## config.mk

```make
export PLATFORM = ihp-sg13g2
export DESIGN_NAME = reset_sequencer
export DESIGN_NICKNAME = d
export VERILOG_FILES = /design/src/rtl/reset_sequencer.sv
export SDC_FILE = /design/constraint.sdc
export NUM_CORES = 1
export LEC_CHECK = 0
export ABC_AREA = 1
export BUFFER_PORTS_ARGS = -buffer_cell sg13g2_buf_2
export CAP_MARGIN = 20
export CORE_AREA = 18 18 81 84
export DETAILED_ROUTE_END_ITERATION = 10
export DIE_AREA = 0 0 99 102
export PLACE_DENSITY = 0.53
export REMOVE_ABC_BUFFERS = 1
export SYNTH_ARGS = -nofsm -noshare
export SYNTH_HDL_FRONTEND = slang
export SYNTH_SLANG_ARGS = --single-unit
```

## constraint.sdc

```tcl
create_clock -name Clk -period 0.94 [get_ports Clk]
set_input_delay 0.188 -clock Clk [delete_from_list [all_inputs] [get_ports Clk]]
set_output_delay 0.188 -clock Clk [all_outputs]
set_load 0.01 [all_outputs]
```

## src/rtl/reset_sequencer.sv

```systemverilog
// Sequenced active-low reset generator: asynchronous assertion, synchronous ordered release.
// Optional software restart input Sw_rst is compiled in with `define RSTSEQ_SWRST_EN.
module reset_sequencer #(
    parameter int unsigned SYNC_STAGES    = 2,
    parameter int unsigned N_OUT          = 4,
    parameter int unsigned STRETCH_CYCLES = 16,
    parameter int unsigned STEP_CYCLES    = 8
) (
    input  logic             Clk,
    input  logic             Asyncrst_n,
`ifdef RSTSEQ_SWRST_EN
    input  logic             Sw_rst,
`endif
    output logic [N_OUT-1:0] Rst_n,
    output logic             Rst_done
);

    localparam int unsigned MAX_CYC = (STRETCH_CYCLES > STEP_CYCLES) ? STRETCH_CYCLES : STEP_CYCLES;
    localparam int unsigned CNT_W   = $clog2(MAX_CYC + 1);

    if (SYNC_STAGES < 2) begin : g_bad_sync
        $error("reset_sequencer: SYNC_STAGES must be >= 2");
    end
    if (N_OUT < 1) begin : g_bad_nout
        $error("reset_sequencer: N_OUT must be >= 1");
    end
    if (STRETCH_CYCLES < 1 || STEP_CYCLES < 1) begin : g_bad_cyc
        $error("reset_sequencer: STRETCH_CYCLES and STEP_CYCLES must be >= 1");
    end

    typedef enum logic [1:0] {SYNC, HOLD, RELEASE, DONE} state_t;

    state_t                   r_state, w_state_nxt;
    logic [CNT_W-1:0]         r_cnt, w_cnt_nxt;
    logic [SYNC_STAGES-2:0]   r_sync;
    logic [N_OUT-1:0]         r_rst_n, w_rst_n_nxt, w_rst_n_ext;
    logic                     r_done, w_done_nxt;
    logic                     w_sw_rst;
    logic                     w_cnt_last;
    logic                     w_restart;

`ifdef RSTSEQ_SWRST_EN
    assign w_sw_rst = Sw_rst;
`else
    assign w_sw_rst = 1'b0;
`endif

    // The state flop is the final synchroniser stage: leaving SYNC is the sync_ok rising edge.
    always_ff @(posedge Clk or negedge Asyncrst_n) begin
        if (!Asyncrst_n) begin
            r_sync <= '0;
        end else begin
            r_sync[0] <= 1'b1;
            for (int unsigned i = 1; i < SYNC_STAGES - 1; i++) begin
                r_sync[i] <= r_sync[i-1];
            end
        end
    end

    always_ff @(posedge Clk or negedge Asyncrst_n) begin
        if (!Asyncrst_n) begin
            r_state <= SYNC;
            r_cnt   <= '0;
        end else begin
            r_state <= w_state_nxt;
            r_cnt   <= w_cnt_nxt;
        end
    end

    assign w_cnt_last  = (r_state == HOLD) ? (r_cnt == CNT_W'(STRETCH_CYCLES - 1))
                                           : (r_cnt == CNT_W'(STEP_CYCLES - 1));
    assign w_rst_n_ext = N_OUT'({r_rst_n, 1'b1});
    assign w_restart   = w_sw_rst && (r_state != SYNC);

    always_comb begin
        w_state_nxt = r_state;
        w_cnt_nxt   = '0;
        case (r_state)
            SYNC: begin
                if (r_sync[SYNC_STAGES-2]) begin
                    w_state_nxt = HOLD;
                end
            end
            HOLD, RELEASE: begin
                if (w_cnt_last) begin
                    w_state_nxt = (&w_rst_n_ext) ? DONE : RELEASE;
                end else begin
                    w_cnt_nxt = r_cnt + 1'b1;
                end
            end
            default: w_state_nxt = DONE;
        endcase
        if (w_restart) begin
            w_state_nxt = HOLD;
            w_cnt_nxt   = '0;
        end
    end

    // Bits release as a thermometer, so ordering and monotonicity hold by construction.
    always_comb begin
        w_rst_n_nxt = r_rst_n;
        w_done_nxt  = r_done;
        if (w_restart) begin
            w_rst_n_nxt = '0;
            w_done_nxt  = 1'b0;
        end else if ((r_state == HOLD || r_state == RELEASE) && w_cnt_last) begin
            w_rst_n_nxt = w_rst_n_ext;
            w_done_nxt  = &w_rst_n_ext;
        end
    end

    always_ff @(posedge Clk or negedge Asyncrst_n) begin
        if (!Asyncrst_n) begin
            r_rst_n <= '0;
            r_done  <= 1'b0;
        end else begin
            r_rst_n <= w_rst_n_nxt;
            r_done  <= w_done_nxt;
        end
    end

    assign Rst_n    = r_rst_n;
    assign Rst_done = r_done;

endmodule
```

==> key figures, run 1 <==
Status
  – Status: finished, final reports clean

Place
  – Placed cell area: 1094 sq um
  – Port Buffers: 6
  – HPWL after DPL: 979.9 um
  – Routability cong.: 0.4355

Yosys
  – Post-synth top area share: 62.23%
  – Cell count after synthesis: 61
  – Yosys warnings: 1
  – Cell Area, Synth: 1023 sq um
  – Synth Register Bits: 13
  – Synth area leaders: dfrbpq_1 (62%), nand2_1 (7.8%), nor2_1 (5.7%), inv_1 (4.8%), nand3_1 (3.5%)
  – Post-synthesis cell type with the largest combined area: dfrbpq_1
  – Post-synthesis sequential area ratio: 62.23%
  – Avg Cell Area, Syn: 16.78 sq um
  – Top post-synthesis cells by count: dfrbpq_1 (13), nand2_1 (11), inv_1 (9), nor2_1 (8)
  – Yosys cell types: 13
  – Most frequent cell after synthesis: dfrbpq_1
  – Top_reg_cell synth: dfrbpq_1

Timing
  – # setup viols final: 0
  – Max-fanout violation count: 0
  – Fin crit period: 875.0 ps
  – Clock Skew: 11.57 ps
  – Fin. max-slew vios: 0
  – Worst-margin pin slew: 148.9 ps
  – Fin. Hold Viols: 0
  – Fmax: 1143 MHz
  – Unrepaired setup endpoints after global routing: true
  – Final Cycle Share: 93.08%
  – Slew HR: 94.06%

Finish
  – Nets: 81
  – Diode count: 0
  – Layout cell share with drive strength beyond 1: 25.64%
  – Final Cell Area: 1178 sq um
  – Area grow syn2layout: 15.07%

Power and ir drop
  – Peak supply drop: 0.003762 V
  – Pwr/cell area: 1170 nW/um^2
  – Leak Pwr: 178.4 nW
  – Tot Pwr: 0.001378 W

Clock network
  – Reg clk slew, reported paths: 80 ps
  – Hold Buf Count CTS: 0
  – H-tree depth: 1
  – Max clock buf depth: 2
  – Root Buffer: buf_2
  – CTS tree: done
  – Worst-Skew Late Latency: 180 ps
  – TritonCTS buffer count: 3
  – Clock sinks: 13

Routing
  – Iteration-0 DRC Markers: 19
  – ANT nets after route: 0
  – Drt wl/cell: 17.28 um
  – 1st-pass router iterations: 3
  – Vias per Instance: 5.115
  – Metal4 wire length: 0 um
  – Post-Route WL: 1.348 mm
  – Metal3 WL post-DR: 548 um
  – DRC Markers: 0
  – Routed length on Metal2: 800 um
  – Via count: 399

Hold path
  – Worst min-delay path class: in -> async

Critical path
  – CP required: 1000 ps
  – Capturing element type of the critical path: register
  – WS Path Type: reg -> reg
  – Startpoint types: register
  – Crit path DAT: 930 ps
  – CP max FO: 8

Die
  – I/O pins: 7
  – Core Region: 4010 sq um
  – TAP cells: 0
  – Row Count: 17
  – Die Y-Extent: 102 um
  – Die ar.: 10100 sq um
  – Die width: 99 um
  – Starting Density: 25.52%

GRT
  – Initial antenna violation count: 0
  – First-pass GRT wire length: 2.296 mm
  – Largest net degree at the start of global routing: 9
  – Grt total ovfl: 0
  – Number of global-route vias before repair: 418
  – Global-route usage over all layers: 2.107%

Flow run
  – Max-Cap Viols: 0
worst max-delay path, stage by stage, from the launching register on:
cell	delay, ps
dfrbpq_2	220
inv_2	40
nand2_1	40
nand2_1	50
nand2_1	40
nand2_2	70
nor2_2	140
buf_1	110
o21ai_1	50
through the flow:
step                setup slack (ps)  util (%)  setup TNS (ps)  hold slack (ps)  cells
CTS                            14.75     28.10               0            243.9     73
finish                         65.03     29.37               0            241.6     78
floorplan                      130.4         -               0            258.6     61
global placement               56.52     27.29               0            275.1     69
detailed placement             25.02     27.29               0            281.1     69
global route                  -9.242     29.37          -9.242            230.9     78
cells by family after synthesis:
group	after synthesis	share of synthesized area [%]
and+or+nand+nor	30	24.11
AOI/OAI and AO/OA	6	5.319
DFF	13	62.23
other	1	0.7092
xor gates and xnor gates	2	2.837
buffers and inverters	9	4.787
flip-flops by register name (all words and copies together), names as in the netlist:
signal,flops
r_state,2
Rst_done,1
Rst_n,4
r_cnt,5
r_sync,1
where the power goes:
part	switching, W	internal [W]
Clock	0.000110	0.0000674
Sequential	0.0000551	0.000904
Combinational	0.000142	0.0000994
repair_timing:
action	in CTS	in global routing
setup endpoints to repair	0	6
setup buffers	0	5
gates resized for setup	0	7
per-layer routing:
| layer | global-route usage (%) | up-vias | part of all wire, % |
|---|---|---|---|
| Metal1 | - | 233 | - |
| Metal2 | 5.078 | 166 | 59 |
| Metal3 | 3.493 | 0 | 41 |
| Metal4 | 0 | 0 | 0 |
| Metal5 | 0 | - | 0 |
layout make-up:
class / count / area [sq um]
Sequential cell: 13 / 645.9
Tie cell: 1 / 7.258
Fill cell: 287 / 2832
Timing Repair Buffer: 13 / 107.1
Clock buffer: 3 / 27.22
Clock inverter: 1 / 5.443
Multi-Input combinational cell: 38 / 333.8
Inverter: 9 / 50.80
final timing paths:
| path | start | to | slack (ps) | cells past startpoint |
|---|---|---|---|---|
| min | Asyncrst_n | r_state[1]$_DFFE_PN0P_ | 240 | 1 |
| max in group asynchronous | Asyncrst_n | r_cnt[1]$_DFF_PN0_ | 500 | 2 |
| max reg2reg | r_state[1]$_DFFE_PN0P_ | Rst_n[3]$_DFFE_PN0P_ | 70 | 8 |
| max | r_state[1]$_DFFE_PN0P_ | Rst_n[3]$_DFFE_PN0P_ | 70 | 8 |
| min reg2reg | Rst_n[3]$_DFFE_PN0P_ | Rst_n[3]$_DFFE_PN0P_ | 310 | 2 |
| min in group Clk | Rst_n[3]$_DFFE_PN0P_ | Rst_n[3]$_DFFE_PN0P_ | 310 | 2 |
cell usage in the layout (no fill, tap or decap), types with 2 or more instances in the layout:
cell	n
a21oi_1	2
buf_1	6
buf_2	10
dfrbpq_1	8
dfrbpq_2	5
inv_1	9
nand2_1	10
nand2_2	2
nand3_1	4
nor2_1	8
nor2_2	2
nor3_1	3
o21ai_1	4
xnor2_1	2
Note: power is estimated with default switching activity, not from simulation.
==> run 2: changes to the inputs <==
--- a/config.mk
+++ b/config.mk
@@ -13,6 +13,7 @@
 export DIE_AREA = 0 0 99 102
 export PLACE_DENSITY = 0.53
 export REMOVE_ABC_BUFFERS = 1
+export SETUP_SLACK_MARGIN = 0.5
 export SYNTH_ARGS = -nofsm -noshare
 export SYNTH_HDL_FRONTEND = slang
 export SYNTH_SLANG_ARGS = --single-unit
==> run 2 against run 1 <==
- sequential power about the same
- global-route usage grew 0.35 points
- critical endpoint is now Rst_done$_DFFE_PN0P_
- worst setup slack got worse by 29 ps
- total power up 12%
- worst hold slack worse by 2.8 ps
- fmax fell by 3.2%
- via count rose by 13%
- first-iteration DRC count is 47% higher
- clock-buffer cell count is the same
- sequential cell count is the same
- critical path depth shrank 2
==> key figures, run 2 (synthesized netlist as in run 1, its figures left out) <==
Finish
  – Commonest non-fill, non-tap cell in the layout: buf_1
  – Layout cell share with drive strength beyond 1: 34.78% (+9.1 points)
  – Most frequent cells in the layout: buf_1 (17), buf_2 (10), inv_1 (9)
  – Max reg flops: 5 (unchanged)
  – Biggest register: r_cnt
  – Layout filler cell count: 274 (-4.5%)
  – Area grow syn2layout: 34.22%
  – Diode count: 0 (unchanged)
  – Final Cell Area: 1374 sq um (+17%)
  – Nets: 95 (+17%)
  – Finished Core Util: 34.25% (+4.9 points)

Timing
  – Max-fanout violation count: 0 (unchanged)
  – Fin. max-slew vios: 0 (unchanged)
  – Unrepaired setup endpoints after global routing: true
  – Fin crit period: 903.8 ps (+28.86 ps)
  – Clock Skew: 13.84 ps (+2.268 ps)
  – Fin. Hold Viols: 0 (unchanged)
  – Slew HR: 93.50% (-0.56 points)
  – Final Cycle Share: 96.15% (+3.1 points)
  – Worst-margin pin slew: 162.9 ps (+13.94 ps)
  – # setup viols final: 0 (unchanged)
  – Hold slack final: 238.8 ps (-2.786 ps)
  – Fmax: 1106 MHz (-3.2%)

Routing
  – 1st-pass router iterations: 4 (+1)
  – Via count: 451 (+13%)
  – Metal4 wire length: 35 um (+35 um)
  – ANT nets after route: 0 (unchanged)
  – Iteration-0 DRC Markers: 28 (+9)
  – Routed length on Metal2: 1.049 mm (+31%)
  – Drt wl/cell: 17.80 um (+3.0%)
  – Post-Route WL: 1.638 mm (+22%)
  – Vias per Instance: 4.902 (-4.2%)
  – Metal3 WL post-DR: 553 um (+0.91%)
  – DRC Markers: 0 (unchanged)

Place
  – HPWL after DPL: 979.9 um (unchanged)
  – Port Buffers: 6 (unchanged)
  – Routability cong.: 0.4355 (unchanged)
  – Placed cell area: 1094 sq um (unchanged)

Critical path
  – Worst path buffer plus inverter count: 0 (-2)
  – Slowest stage delay, CP: 210 ps (about the same)
  – Capturing element type of the critical path: register
  – Cell mode on critical path: nor2_2
  – WS Path Type: reg -> reg
  – Cell count along the critical path: 6 (-2)
  – Crit path DAT: 960 ps (+30 ps)
  – Startpoint types: register
  – Largest delay contributor family on the critical path: simple AND/OR/NAND/NOR gates
  – Worst r2r path cells: 6 (-2)
  – CP Cell Sequence: nand3_1 > nor2_2 > nand2_2 > nor2_2 > nor2_1 > a21oi_1
  – Critical-path top delay cell: dfrbpq_2
  – CP max FO: 8 (unchanged)
  – CP required: 990 ps (about the same)

GRT
  – Global-route usage over all layers: 2.461% (+0.35 points)
  – First-pass GRT wire length: 2.692 mm (+17%)
  – Grt total ovfl: 0 (unchanged)
  – Initial antenna violation count: 0 (unchanged)
  – Largest net degree at the start of global routing: 9 (unchanged)
  – Number of global-route vias before repair: 467 (+12%)

Clock network
  – H-tree depth: 1 (unchanged)
  – Reg clk slew, reported paths: 80 ps (about the same)
  – Root Buffer: buf_2
  – Worst-Skew Late Latency: 180 ps (about the same)
  – Clock sinks: 13 (unchanged)
  – TritonCTS buffer count: 3 (unchanged)
  – CTS tree: done
  – Max clock buf depth: 2 (unchanged)

Flow run
  – Max-Cap Viols: 0 (unchanged)

Die
  – Die ar.: 10100 sq um (unchanged)
  – Core Region: 4010 sq um (unchanged)
  – Die width: 99 um (unchanged)
  – I/O pins: 7 (unchanged)
  – Die Y-Extent: 102 um (unchanged)
  – Row Count: 17 (unchanged)
  – TAP cells: 0 (unchanged)
  – Starting Density: 25.52% (unchanged)

Power and ir drop
  – Peak supply drop: 0.009814 V (+160%)
  – Pwr/cell area: 1128 nW/um^2 (-3.6%)
  – Leak Pwr: 170.1 nW (-4.7%)

Status
  – Status: finished, final reports clean

Hold path
  – Worst min-delay path class: in -> async
run 2: cell types whose count changed in the layout (fill, tap and decap cells not counted):
cell / delta
nor2_1: -1
buf_1: +11
buf_8: +3
dfrbpq_1: -1
nand2_2: +4
dfrbpq_2: +1
nand2_1: -4
nor3_1: -3
inv_2: -1
nor2_2: +1
nor3_2: +3
inv_4: +1
run 2: worst paths after layout:
path | end | from | slack [ps]
worst max-delay path | Rst_done$_DFFE_PN0P_ | r_cnt[1]$_DFF_PN0_ | 40
worst min-delay path | r_state[1]$_DFFE_PN0P_ | Asyncrst_n | 240
worst max register to register | Rst_done$_DFFE_PN0P_ | r_cnt[1]$_DFF_PN0_ | 40
worst min register to register | Rst_n[3]$_DFFE_PN0P_ | Rst_n[2]$_DFFE_PN0P_ | 340
max in group asynchronous | r_cnt[2]$_DFF_PN0_ | Asyncrst_n | 500
min in group Clk | Rst_n[3]$_DFFE_PN0P_ | Rst_n[2]$_DFFE_PN0P_ | 340
run 2: repair_timing:
action	CTS	global route
setup buffers	15	4
gates resized for setup	15	8
endpoints found under the setup margin	17	17
pin swaps	7	4
hold buffers	0	0
run 2: per-stage QoR:
step / power [W] / worst slack, ps / TNS [ps] / cells
after CTS: 0.001466 / 84.32 / 0 / 88
final: 0.001550 / 36.18 / 0 / 92
after global routing: 0.001633 / -65.70 / -191.0 / 92
after detailed placement: 0.001183 / 25.02 / 0 / 69
after global placement: 0.001180 / 56.52 / 0 / 69
after floorplan: 0.001108 / 130.4 / 0 / 61
run 2: final cells by class:
class / count / area [sq um] / share of cell area, %
sequential: 13 / 647.7 / 47.16
timing repair buffer: 27 / 257.6 / 18.76
clock inverter: 1 / 5.443 / 0.3963
multi-input combinational: 38 / 373.8 / 27.21
tie: 1 / 7.258 / 0.5284
clock buffer: 3 / 27.22 / 1.982
inverter: 9 / 54.43 / 3.963
run 2: power by group:
part / internal (W) / switching, W
clock: 0.0000675 / 0.000113
sequential: 0.000904 / 0.0000542
combinational: 0.000204 / 0.000206
total: 0.00118 / 0.000374
run 2: metal layers:
layer / share of wire, % / global-route usage (%)
Metal4: 2.1 / 0
Metal3: 34 / 3.567
Metal5: 0 / 0
Metal2: 64 / 6.582
==> run 3: changes to the inputs <==
--- a/config.mk
+++ b/config.mk
@@ -5,15 +5,17 @@
 export SDC_FILE = /design/constraint.sdc
 export NUM_CORES = 1
 export LEC_CHECK = 0
-export ABC_AREA = 1
 export BUFFER_PORTS_ARGS = -buffer_cell sg13g2_buf_2
 export CAP_MARGIN = 20
+export CELL_PAD_IN_SITES_DETAIL_PLACEMENT = 1
+export CELL_PAD_IN_SITES_GLOBAL_PLACEMENT = 1
 export CORE_AREA = 18 18 81 84
 export DETAILED_ROUTE_END_ITERATION = 10
 export DIE_AREA = 0 0 99 102
-export PLACE_DENSITY = 0.53
+export PLACE_DENSITY = 0.72
 export REMOVE_ABC_BUFFERS = 1
 export SETUP_SLACK_MARGIN = 0.5
+export SLEW_MARGIN = 20
 export SYNTH_ARGS = -nofsm -noshare
 export SYNTH_HDL_FRONTEND = slang
 export SYNTH_SLANG_ARGS = --single-unit
==> run 3 against run 2 <==
- global-route usage increased by 1.8 points
- sequential power increased by 0.8%
- via count increased by 68%
- fmax decreased by 2.2%
- sequential share of layout area decreased by 11 points
- synthesized area increased by 32%
- core utilization increased by 11 points
- die area unchanged
- non-clock buffer count increased by 5
- wire length increased by 87%
- register-to-register slack got worse by 20 ps
- worst hold slack got worse by 8.0 ps
- critical endpoint unchanged
- highest routed layer unchanged
==> key figures, run 3 <==
Timing
  – # setup viols final: 0 (unchanged)
  – Unrepaired setup endpoints after global routing: true
  – Worst-margin pin slew: 228.8 ps (+65.97 ps)
  – Fin. Hold Viols: 0 (unchanged)
  – Hold slack final: 230.8 ps (-7.963 ps)
  – Clock Skew: 10.25 ps (-3.593 ps)
  – Fin. max-slew vios: 0 (unchanged)
  – Setup WS post-layout: 15.38 ps (-20.80 ps)
  – Final Cycle Share: 98.36% (+2.2 points)
  – Slew HR: 90.87% (-2.6 points)
  – Max-fanout violation count: 0 (unchanged)
  – Fmax: 1082 MHz (-2.2%)
  – Fin crit period: 924.6 ps (+20.80 ps)

Die
  – I/O pins: 7 (unchanged)
  – TAP cells: 0 (unchanged)
  – Die width: 99 um (unchanged)
  – Die Y-Extent: 102 um (unchanged)
  – Core Region: 4010 sq um (unchanged)
  – Row Count: 17 (unchanged)
  – Starting Density: 33.76% (+8.2 points)
  – Die ar.: 10100 sq um (unchanged)

Place
  – Routability cong.: 0.4611 (+5.9%)
  – Port Buffers: 6 (unchanged)
  – HPWL after DPL: 1.977 mm (+100%)
  – Worst slack, placed: -36.27 ps (-61.29 ps)
  – Placed cells: 103 (+49%)

Finish
  – Biggest register: r_cnt
  – Layout cell share with drive strength beyond 1: 32.20% (-2.6 points)
  – Diode count: 0 (unchanged)
  – Area grow syn2layout: 32.71%
  – Nets: 121 (+27%)
  – Fin cells: 118 (+28%)
  – Commonest non-fill, non-tap cell in the layout: buf_1
  – Max reg flops: 5 (unchanged)
  – Most frequent cells in the layout: buf_1 (16), o21ai_1 (10), buf_2 (8), buf_8 (8)

Yosys
  – Synth area leaders: dfrbpq_1 (47%), o21ai_1 (6.7%), nand4_1 (4.8%), nand3_1 (4.7%), a21oi_1 (3.4%)
  – Most frequent cell after synthesis: dfrbpq_1
  – Post-synth top area share: 47.05% (-15 points)
  – Cell Area, Synth: 1354 sq um (+32%)
  – Avg Cell Area, Syn: 15.38 sq um (-8.3%)
  – Top post-synthesis cells by count: dfrbpq_1 (13), o21ai_1 (10), nand3_1 (7), nand4_1 (6)
  – Synth Register Bits: 13 (unchanged)
  – Post-synthesis sequential area ratio: 47.05% (-15 points)
  – Post-synthesis cell type with the largest combined area: dfrbpq_1
  – Yosys cell types: 24 (+11)
  – Yosys warnings: 1 (unchanged)
  – Top_reg_cell synth: dfrbpq_1
  – Cell count after synthesis: 88 (+44%)

Power and ir drop
  – Sw Ratio: 30.20% (+6.1 points)
  – Pwr/cell area: 1032 nW/um^2 (-8.5%)
  – Pint: 0.001294 W (+10%)
  – Comb pwr share: 37.6% (+11 points)
  – Leak Pwr: 138.6 nW (-19%)
  – Sequential Power Share: 52.2% (-9.7 points)
  – Peak supply drop: 0.003724 V (-62%)
  – Clock share of power: 10.3% (-1.4 points)
  – Switching power: 0.0005597 W (+50%)

Critical path
  – Startpoint types: register
  – Capturing element type of the critical path: register
  – CP max FO: 5 (-3)
  – Critical-path top delay cell: dfrbpq_2
  – Crit path DAT: 1000 ps (+40 ps)
  – CP required: 1010 ps (+20 ps)
  – WS Path Type: reg -> reg
  – CP Cell Sequence: nand3_1 > or2_2 > buf_8 > o21ai_1 > and3_1
  – Slowest stage delay, CP: 210 ps (about the same)

Routing
  – ANT nets after route: 0 (unchanged)
  – Routed length on Metal2: 1.758 mm (+68%)
  – Max layer used: Metal4
  – Via count: 756 (+68%)
  – Post-Route WL: 3.067 mm (+87%)
  – Drt wl/cell: 25.99 um (+46%)
  – 1st-pass router iterations: 4 (unchanged)
  – Iteration-0 DRC Markers: 51 (+82%)
  – DRC Markers: 0 (unchanged)
  – Metal4 wire length: 148 um (+320%)
  – Metal3 WL post-DR: 1.161 mm (+110%)
  – Vias per Instance: 6.407 (+31%)

GRT
  – First-pass GRT wire length: 4.665 mm (+73%)
  – Grt total ovfl: 0 (unchanged)
  – Initial antenna violation count: 0 (unchanged)
  – Number of global-route vias before repair: 787 (+69%)
  – Largest net degree at the start of global routing: 9 (unchanged)
  – Global-route usage over all layers: 4.255% (+1.8 points)

Status
  – Status: finished, final reports clean

Clock network
  – CTS tree: done
  – Reg clk slew, reported paths: 90 ps (about the same)
  – H-tree depth: 1 (unchanged)
  – Clock sinks: 13 (unchanged)
  – Worst-Skew Late Latency: 180 ps (about the same)
  – TritonCTS buffer count: 3 (unchanged)
  – Root Buffer: buf_2
  – Max clock buf depth: 2 (unchanged)

Hold path
  – Worst min-delay path class: in -> async

Flow run
  – Max-Cap Viols: 0 (unchanged)
==> run 3: cell count changes after synthesis, sizes merged, moves of 4 or more <==
cell and delta:
nand2 -8, and2 +4, nor2 -8, o21ai +6
inv -5, nand4 +6, buf +6
==> run 3: critical path: cells and delay by family, from the launching register on <==
kind / cells / cell delay, ps
compound gates: 1 / 90
buf+inv: 1 / 90
flops: 1 / 210
simple gates: 3 / 430
==> run 3: path summary, 6_finish.rpt <==
| kind | start | to | slack (ps) | cells after the start |
|---|---|---|---|---|
| setup / recovery | r_cnt[1]$_DFF_PN0_ | Rst_done$_DFFE_PN0P_ | 20 | 5 |
| hold / removal | Asyncrst_n | Rst_n[2]$_DFFE_PN0P_ | 230 | 1 |
| setup reg to reg | r_cnt[1]$_DFF_PN0_ | Rst_done$_DFFE_PN0P_ | 20 | 5 |
| hold reg to reg | r_cnt[1]$_DFF_PN0_ | r_cnt[1]$_DFF_PN0_ | 340 | 2 |
| max in group asynchronous | Asyncrst_n | r_cnt[3]$_DFF_PN0_ | 530 | 2 |
| min in group Clk | r_cnt[1]$_DFF_PN0_ | r_cnt[1]$_DFF_PN0_ | 340 | 2 |
==> run 3: final cells by class <==
type | count | area (sq um)
Tie cell | 1 | 7.258
Clock inverter | 1 | 5.443
Timing Repair Buffer | 32 | 393.7
Inverter | 4 | 21.77
Sequential cell | 13 | 649.6
Multi-Input combinational cell | 64 | 691.3
Clock buffer | 3 | 27.22
Fill cell | 286 | 2214
==> run 3: power by group through the flow <==
stage                     registers [W]  logic, W  clock network (W)
after floorplan                 0.00100  0.000318                  0
after global placement         0.000970  0.000546                  0
after detailed placement       0.000966  0.000558                  0
after CTS                      0.000958  0.000637           0.000195
after global routing           0.000978  0.000780           0.000217
final                          0.000967  0.000696           0.000190
==> run 3: cell families (layout without fill, tap and decap cells) <==
kind of cell    count (synthesis)  after routing  share of synthesized area (%)
compound gates                 19             19                          13.40
xor+xnor                        3              3                          3.217
buf+inv                        10             40                          6.569
flops                          13             13                          47.05
other cells                     1              1                         0.5362
simple gates                   42             42                          29.22
==> run 3: metrics by stage <==
step	instance area, sq um	TNS (ps)	utilization, %	power [W]
after floorplan	1286	-147.2	-	0.001321
after global placement	1461	0	36.43	0.001517
after detailed placement	1461	-36.27	36.43	0.001525
after CTS	1657	0	41.31	0.001790
after global routing	1796	-395.2	44.80	0.001975
final	1796	0	44.80	0.001853
==> run 3: timing repair <==
action | CTS | global route
hold buffers | 0 | 0
resized for setup | 18 | 14
setup buffers | 7 | 4
pin swaps | 9 | 8
endpoints found under the setup margin | 23 | 17
==> run 3: metal layers <==
layer | vias to the layer above | GRT usage, %
Metal5 | - | 0
Metal4 | 0 | 0.5172
Metal3 | 22 | 6.132
Metal2 | 353 | 10.91
Metal1 | 381 | -
